### config.mk
export PLATFORM = asap7
export DESIGN_NAME = cordic_arbiter
export DESIGN_NICKNAME = d
export VERILOG_FILES = /design/src/rtl/cordic_arbiter.sv
export SDC_FILE = /design/constraint.sdc
export NUM_CORES = 1
export LEC_CHECK = 0
export BUFFER_PORTS_ARGS = -buffer_cell BUFx2_ASAP7_75t_R
export CORE_AREA = 2 2 9.3 9.5
export CORNER = BC
export DETAILED_ROUTE_END_ITERATION = 7
export DIE_AREA = 0 0 11.3 11.5
export GPL_TIMING_DRIVEN = 0
export PLACE_DENSITY = 0.83
export SLEW_MARGIN = 10
export SYNTH_ARGS = -nofsm -noshare
export SYNTH_HDL_FRONTEND = slang
export SYNTH_SLANG_ARGS = --single-unit
export TNS_END_PERCENT = 20
### constraint.sdc
# times in ps, capacitances in fF
create_clock -name clock -period 260 [get_ports clock]
set_clock_uncertainty 5 [all_clocks]
set_input_delay 26 -clock clock [delete_from_list [all_inputs] [get_ports clock]]
set_output_delay 26 -clock clock [all_outputs]
set_load 2 [all_outputs]
### src/rtl/cordic_arbiter.sv
// cordic_arbiter
//   Shares one iterative CORDIC angle engine between two I/Q requesters.
//   A round-robin pointer picks which requester is served next. The block
//   captures that requester's operands, pulses the engine start and then
//   waits for the engine's done pulse. The resulting angle is returned on a
//   valid/ready port, tagged with the requester id. A watchdog aborts a job
//   if the engine stays silent for too long, so a hung engine cannot lock
//   the receiver.
//
// Ports
//   clock, reset_n           rising-edge clock, asynchronous active-low reset
//   req0_valid/_I/_Q/_ready  requester 0 operand handshake
//   req1_valid/_I/_Q/_ready  requester 1 operand handshake
//   cordic_start             one-cycle engine start pulse
//   cordic_I/_Q              engine operands, held from start to done
//   cordic_done              engine result strobe
//   cordic_angle             engine result angle
//   res_valid/_id/_angle     result port, held until res_ready
//   res_ready                consumer accepts the result
//   timeout_err              one-cycle pulse when the watchdog aborts a job

module cordic_arbiter #(
    parameter int DATA_W  = 4,
    parameter int ANGLE_W = 16,
    parameter int TIMEOUT = 64
) (
    input  logic               clock,
    input  logic               reset_n,
    input  logic               req0_valid,
    input  logic [DATA_W-1:0]  req0_I,
    input  logic [DATA_W-1:0]  req0_Q,
    output logic               req0_ready,
    input  logic               req1_valid,
    input  logic [DATA_W-1:0]  req1_I,
    input  logic [DATA_W-1:0]  req1_Q,
    output logic               req1_ready,
    output logic               cordic_start,
    output logic [DATA_W-1:0]  cordic_I,
    output logic [DATA_W-1:0]  cordic_Q,
    input  logic               cordic_done,
    input  logic [ANGLE_W-1:0] cordic_angle,
    output logic               res_valid,
    output logic               res_id,
    output logic [ANGLE_W-1:0] res_angle,
    input  logic               res_ready,
    output logic               timeout_err
);

    localparam logic [1:0] IDLE   = 2'd0;
    localparam logic [1:0] ISSUE  = 2'd1;
    localparam logic [1:0] WAIT   = 2'd2;
    localparam logic [1:0] RESULT = 2'd3;

    localparam int              WD_W    = $clog2(TIMEOUT);
    localparam logic [WD_W-1:0] WD_LAST = WD_W'(TIMEOUT - 1);

    logic [1:0]      state;
    logic            rr;
    logic            job_id;
    logic [WD_W-1:0] watchdog;

    logic rr_valid;
    logic other_valid;
    logic grant;
    logic grant_valid;
    logic accept;
    logic wd_expired;

    // The requester named by rr has priority; the other one is served only
    // when the priority requester is idle. Ready is gated by reset_n so
    // that every output reads zero while reset is held.
    always_comb begin
        rr_valid    = rr ? req1_valid : req0_valid;
        other_valid = rr ? req0_valid : req1_valid;
        grant       = rr_valid ? rr : ~rr;
        grant_valid = rr_valid | other_valid;
        accept      = reset_n && (state == IDLE) && grant_valid;
        req0_ready  = accept && !grant;
        req1_ready  = accept && grant;
    end

    // The timeout does not fire when done arrives in the same cycle, so a
    // result that just makes the deadline is still delivered.
    always_comb begin
        wd_expired   = (watchdog == WD_LAST);
        cordic_start = (state == ISSUE);
        timeout_err  = (state == WAIT) && !cordic_done && wd_expired;
    end

    // Job sequencing. A done pulse is only looked at in WAIT, so a late or
    // stray done after an abort or reset cannot create a result.
    always_ff @(posedge clock or negedge reset_n) begin
        if (!reset_n) begin
            state     <= IDLE;
            rr        <= 1'b0;
            job_id    <= 1'b0;
            watchdog  <= '0;
            cordic_I  <= '0;
            cordic_Q  <= '0;
            res_valid <= 1'b0;
            res_id    <= 1'b0;
            res_angle <= '0;
        end else begin
            case (state)
                IDLE: begin
                    if (grant_valid) begin
                        cordic_I <= grant ? req1_I : req0_I;
                        cordic_Q <= grant ? req1_Q : req0_Q;
                        job_id   <= grant;
                        rr       <= ~grant;
                        state    <= ISSUE;
                    end
                end
                ISSUE: begin
                    watchdog <= '0;
                    state    <= WAIT;
                end
                WAIT: begin
                    if (cordic_done) begin
                        res_angle <= cordic_angle;
                        res_id    <= job_id;
                        res_valid <= 1'b1;
                        state     <= RESULT;
                    end else if (wd_expired) begin
                        state <= IDLE;
                    end else begin
                        watchdog <= watchdog + 1'b1;
                    end
                end
                RESULT: begin
                    if (res_ready) begin
                        res_valid <= 1'b0;
                        state     <= IDLE;
                    end
                end
                default: state <= IDLE;
            endcase
        end
    end

endmodule

# Word level (Yosys, flattened, before mapping)
# Index checks and enable logic that the tools add are counted.
# op_classes
add_sub_neg	1
eq_ne	10
n_mux	16
bitwise_logic	3
reduce_logical	16
# ops
op	n
$mux 6	2
$pmux 6 s2	1
$ne 2x2->1 const B	5
$reduce_and 3->1	3
$mux 2	4
$mux 4	2
$pmux 2 s4	1
$add 6x1->6 const B	1
$eq 6x6->1 const B	1
$logic_and 1x1->1	6
$mux 1	5
$eq 2x2->1 const B	2
$reduce_and 2->1	2
$reduce_bool 2->1	2
$ne 3x3->1 const B	1
$eq 2x1->1 const B	1
$logic_not 1->1	2
$logic_not 2->1	1
$not 1->1	2
$pmux 1 s2	1
$or 1x1->1	1
# totals
register_bits	36
input_bits	38
output_inout_bits	30
elab_cells	55

# Logic depth before layout (Yosys ltp)
# logic_depth
ltp_word	4
mapped_depth	6

# Worst setup path before layout
# No wires, ideal clock.
# synth_timing
path_kind	register to output
start	reg state[1]
end	out req0_ready
t_arrival_ps	144.2
setup_slack_ps	84.8
path_stages_with_launch	6
path_buffers	2
path_cell_list	DFFASRHQNx1 BUFx3 OA21x2 BUFx3 AND2x2 AND4x1
# synth_via
elab_chain_len	4
# synth_lines
element	line_no	source
start: declaration	57	logic [1:0] state;
start signal: assignment	94	state <= IDLE;
start signal: assignment	111	state <= ISSUE;
start signal: assignment	116	state <= WAIT;
$logic_not 2->1	77	accept = reset_n && (state == IDLE) && grant_valid;
$logic_and 1x1->1 (2 in a row)	77	
$logic_and 1x1->1	78	req0_ready = accept && !grant;
end: declaration	32	output logic req0_ready,
# Every way passes these cells.

# Final worst setup path
# layout_timing
start	reg state[1]
end	out req1_ready
# layout_via
elab_chain_len	4
# layout_lines
element	line_no	source
$logic_not 2->1	77	
$logic_and 1x1->1 (2 in a row)	77	
$logic_and 1x1->1	79	req1_ready = accept && grant;
end: declaration	36	output logic req1_ready,
# Every way passes these cells.

==> impl_metrics.ini <==
[outcome]
status = finished clean

[detailed_routing]
wl_m3_um = 283
wl_m4_um = 100
wirelength_m2_um = 229
final_antenna_net_count = 0
routedWlPerCell_um = 1.71
drt_wl_total_um = 650
num_vias = 2231
vias_per_cell = 5.87
drtIter0Drc = 61
highest_layer = M5
dr.pass1.iters = 3
drc_errors = 0

[pwr]
switchingPower_mw = 0.448
pwr-share-seq = 0.340
p_int_mw = 0.730
ir_drop_uv = 5730
p_clk_frac = 0.132
power_frac_comb = 0.528
switching_share = 0.380
power.density_nw_per_um2 = 30700
p_leak_nw = 17.5

[clock_tree]
cts_buffer_depth = 2
htreeDepth = 2
ctsResizeCount = 0
insertion_delay_ps = 39
cts_hold_buf = 17
clkTransAtPathRegs_ps = 27
cts_setup_buffers = 0
cts.sinks = 36
clockRootBuffer = BUFx2
cts_tree = built
numCtsBuffers = 5

[sta]
finalMaxSlewViolations = 0
fin_crit_sh = 0.929
maxSlewHeadroom = 0.611
rsz0062_at_grt = no
worst_pin_slew_ps = 125
finalHoldWorstSlack_ps = 3.32
setup_viol = 0
min_period_ps = 241
fmax_mhz = 4140
hold_viol_final = 0
setup_tns_ps = 0

[finish]
syn_to_final_growth_pct = 35.9
layout-drive-gt1-share = 0.411
nets = 363
layout_common_cells = BUFx2 (92), INVx1 (36), DFFASRHQNx1 (36), TIEHIx1 (36), AO21x1 (28)
layout_commonest_cell = BUFx2
antenna_cells = 0

[floorplanning]
core-area_um2 = 52.8
die_area_um2 = 130
ios = 68
fp.dieW_um = 11.3
die_h_um = 11.5
initial_utilization = 0.536
rows = 27

[critical_path]
arrival_ps = 210
worst_setup_path_start_kind = flip-flop
cp-end-kind = output pin
critPathKind = reg -> out
worst_ep_required_time_ps = 229
crit_path_max_fanout = 10

[placement]
io_buffers = 67
gp_congestion = 0.552
dp_hpwl_um = 496

[logic_synthesis]
yosysUniqueCellTypes = 30
ys.flop_type = DFFASRHQNx1
synthArstFlopShare = 1.00
synth_area_per_cell_um2 = 0.142
ys_ff_latch = 36
seq_area_frac_synth = 0.483
syn-instance-count = 199
yosys_warnings = 1
syn_area_um2 = 28.3

[global_routing]
grt_pass1_wl_um = 1010
grt_max_degree = 39
grt_usage = 0.0606
first_global_vias = 2129
globalRouteOverflowTotal = 0

[run]
drv_cap = 0

[worst_hold_path]
hp-class = in -> reg
==> layout make-up <==
type | instances | area [µm²]
Fill cell | 264 | 14.3
Sequential cell | 36 | 13.6
Multi-Input combinational cell | 117 | 12.2
Timing Repair Buffer | 84 | 6.12
Inverter | 36 | 1.57
Tap cell | 54 | 1.57
Tie cell | 36 | 1.57
Clock buffer | 7 | 0.831
Buffer | 9 | 0.831
Clock inverter | 1 | 0.102
==> power by group through the flow <==
stage                     clock [mW]  sequential (mW)  combinational, mW
after floorplan                    0            0.402              0.467
after global placement             0            0.406              0.614
after detailed placement           0            0.408              0.620
after CTS                      0.157            0.401              0.627
after global routing           0.163            0.406              0.654
final                          0.156            0.400              0.623
==> critical path, cell delays in order, from the launching register on <==
cell         delay (ps)
DFFASRHQNx1          46
BUFx3                23
OA21x2               18
BUFx3                19
AND2x2               20
OA211x2              26
BUFx2                17
==> metrics by stage <==
step           power, mW  worst slack, ps   util  instance area, µm²  instances
4_1_cts             1.19             18.3  0.729                38.4        380
3_3_place_gp        1.02             65.1  0.687                36.3        355
6_report            1.18             18.6  0.729                38.4        380
2_1_floorplan      0.869             84.8      -                29.8        234
5_1_grt             1.22             11.7  0.729                38.4        380
3_5_place_dp        1.03             64.3  0.687                36.3        355
==> routing by layer <==
| layer | vias up | track usage |
|---|---|---|
| M5 | 0 | 0.0281 |
| M3 | 154 | 0.108 |
| M1 | 875 | - |
| M2 | 1173 | 0.125 |
| M4 | 29 | 0.0408 |
| M6 | 0 | 0 |
| M7 | - | 0 |
==> final timing paths <==
kind / cells past startpoint / from / slack, ps / to
worst max-delay path: 6 / state[1]$_DFFE_PN0P_ / 19 / req1_ready
worst min-delay path: 3 / cordic_angle[7] / 3 / res_angle[7]$_DFFE_PN0P_
worst max register to register: 5 / state[1]$_DFFE_PN0P_ / 78 / job_id$_DFFE_PN0P_
worst min register to register: 1 / rr$_DFFE_PN0P_ / 41 / rr$_DFFE_PN0P_
max in group asynchronous: 2 / reset_n / 212 / watchdog[2]$_DFFE_PN0P_
min in group asynchronous: 2 / reset_n / 7 / res_valid$_DFFE_PN0P_
==> cells in the mapped netlist, types with 2 or more instances <==
master,number,share of area
AND4x1,2,0.0072
NAND2x1,5,0.015
AND2x2,4,0.012
BUFx3,4,0.012
OA21x2,13,0.047
OR4x1,2,0.0072
NOR3x1,2,0.011
INVx1,36,0.056
OA31x2,8,0.062
AO21x1,28,0.087
BUFx2,3,0.0077
NOR2x1,20,0.062
AND3x1,13,0.040
DFFASRHQNx1,36,0.48
OA211x2,3,0.012
OR3x1,4,0.012
OAI21x1,3,0.012
==> sequential cells by signal, summed over array words and instances (netlist names) <==
| register | cells |
|---|---|
| res_valid | 1 |
| watchdog | 6 |
| cordic_I | 4 |
| res_id | 1 |
| state | 2 |
| cordic_Q | 4 |
| res_angle | 16 |
| rr | 1 |
| job_id | 1 |
==> kinds of logic (layout without fill, tap and decap cells) <==
family | count (synthesis) | after routing | synth area share
compound gates | 59 | 59 | 0.239
other cells | 1 | 36 | 0.00155
buf+inv | 45 | 137 | 0.0851
simple gates | 58 | 58 | 0.192
flops | 36 | 36 | 0.483
Power figures use the tool's default switching activity.
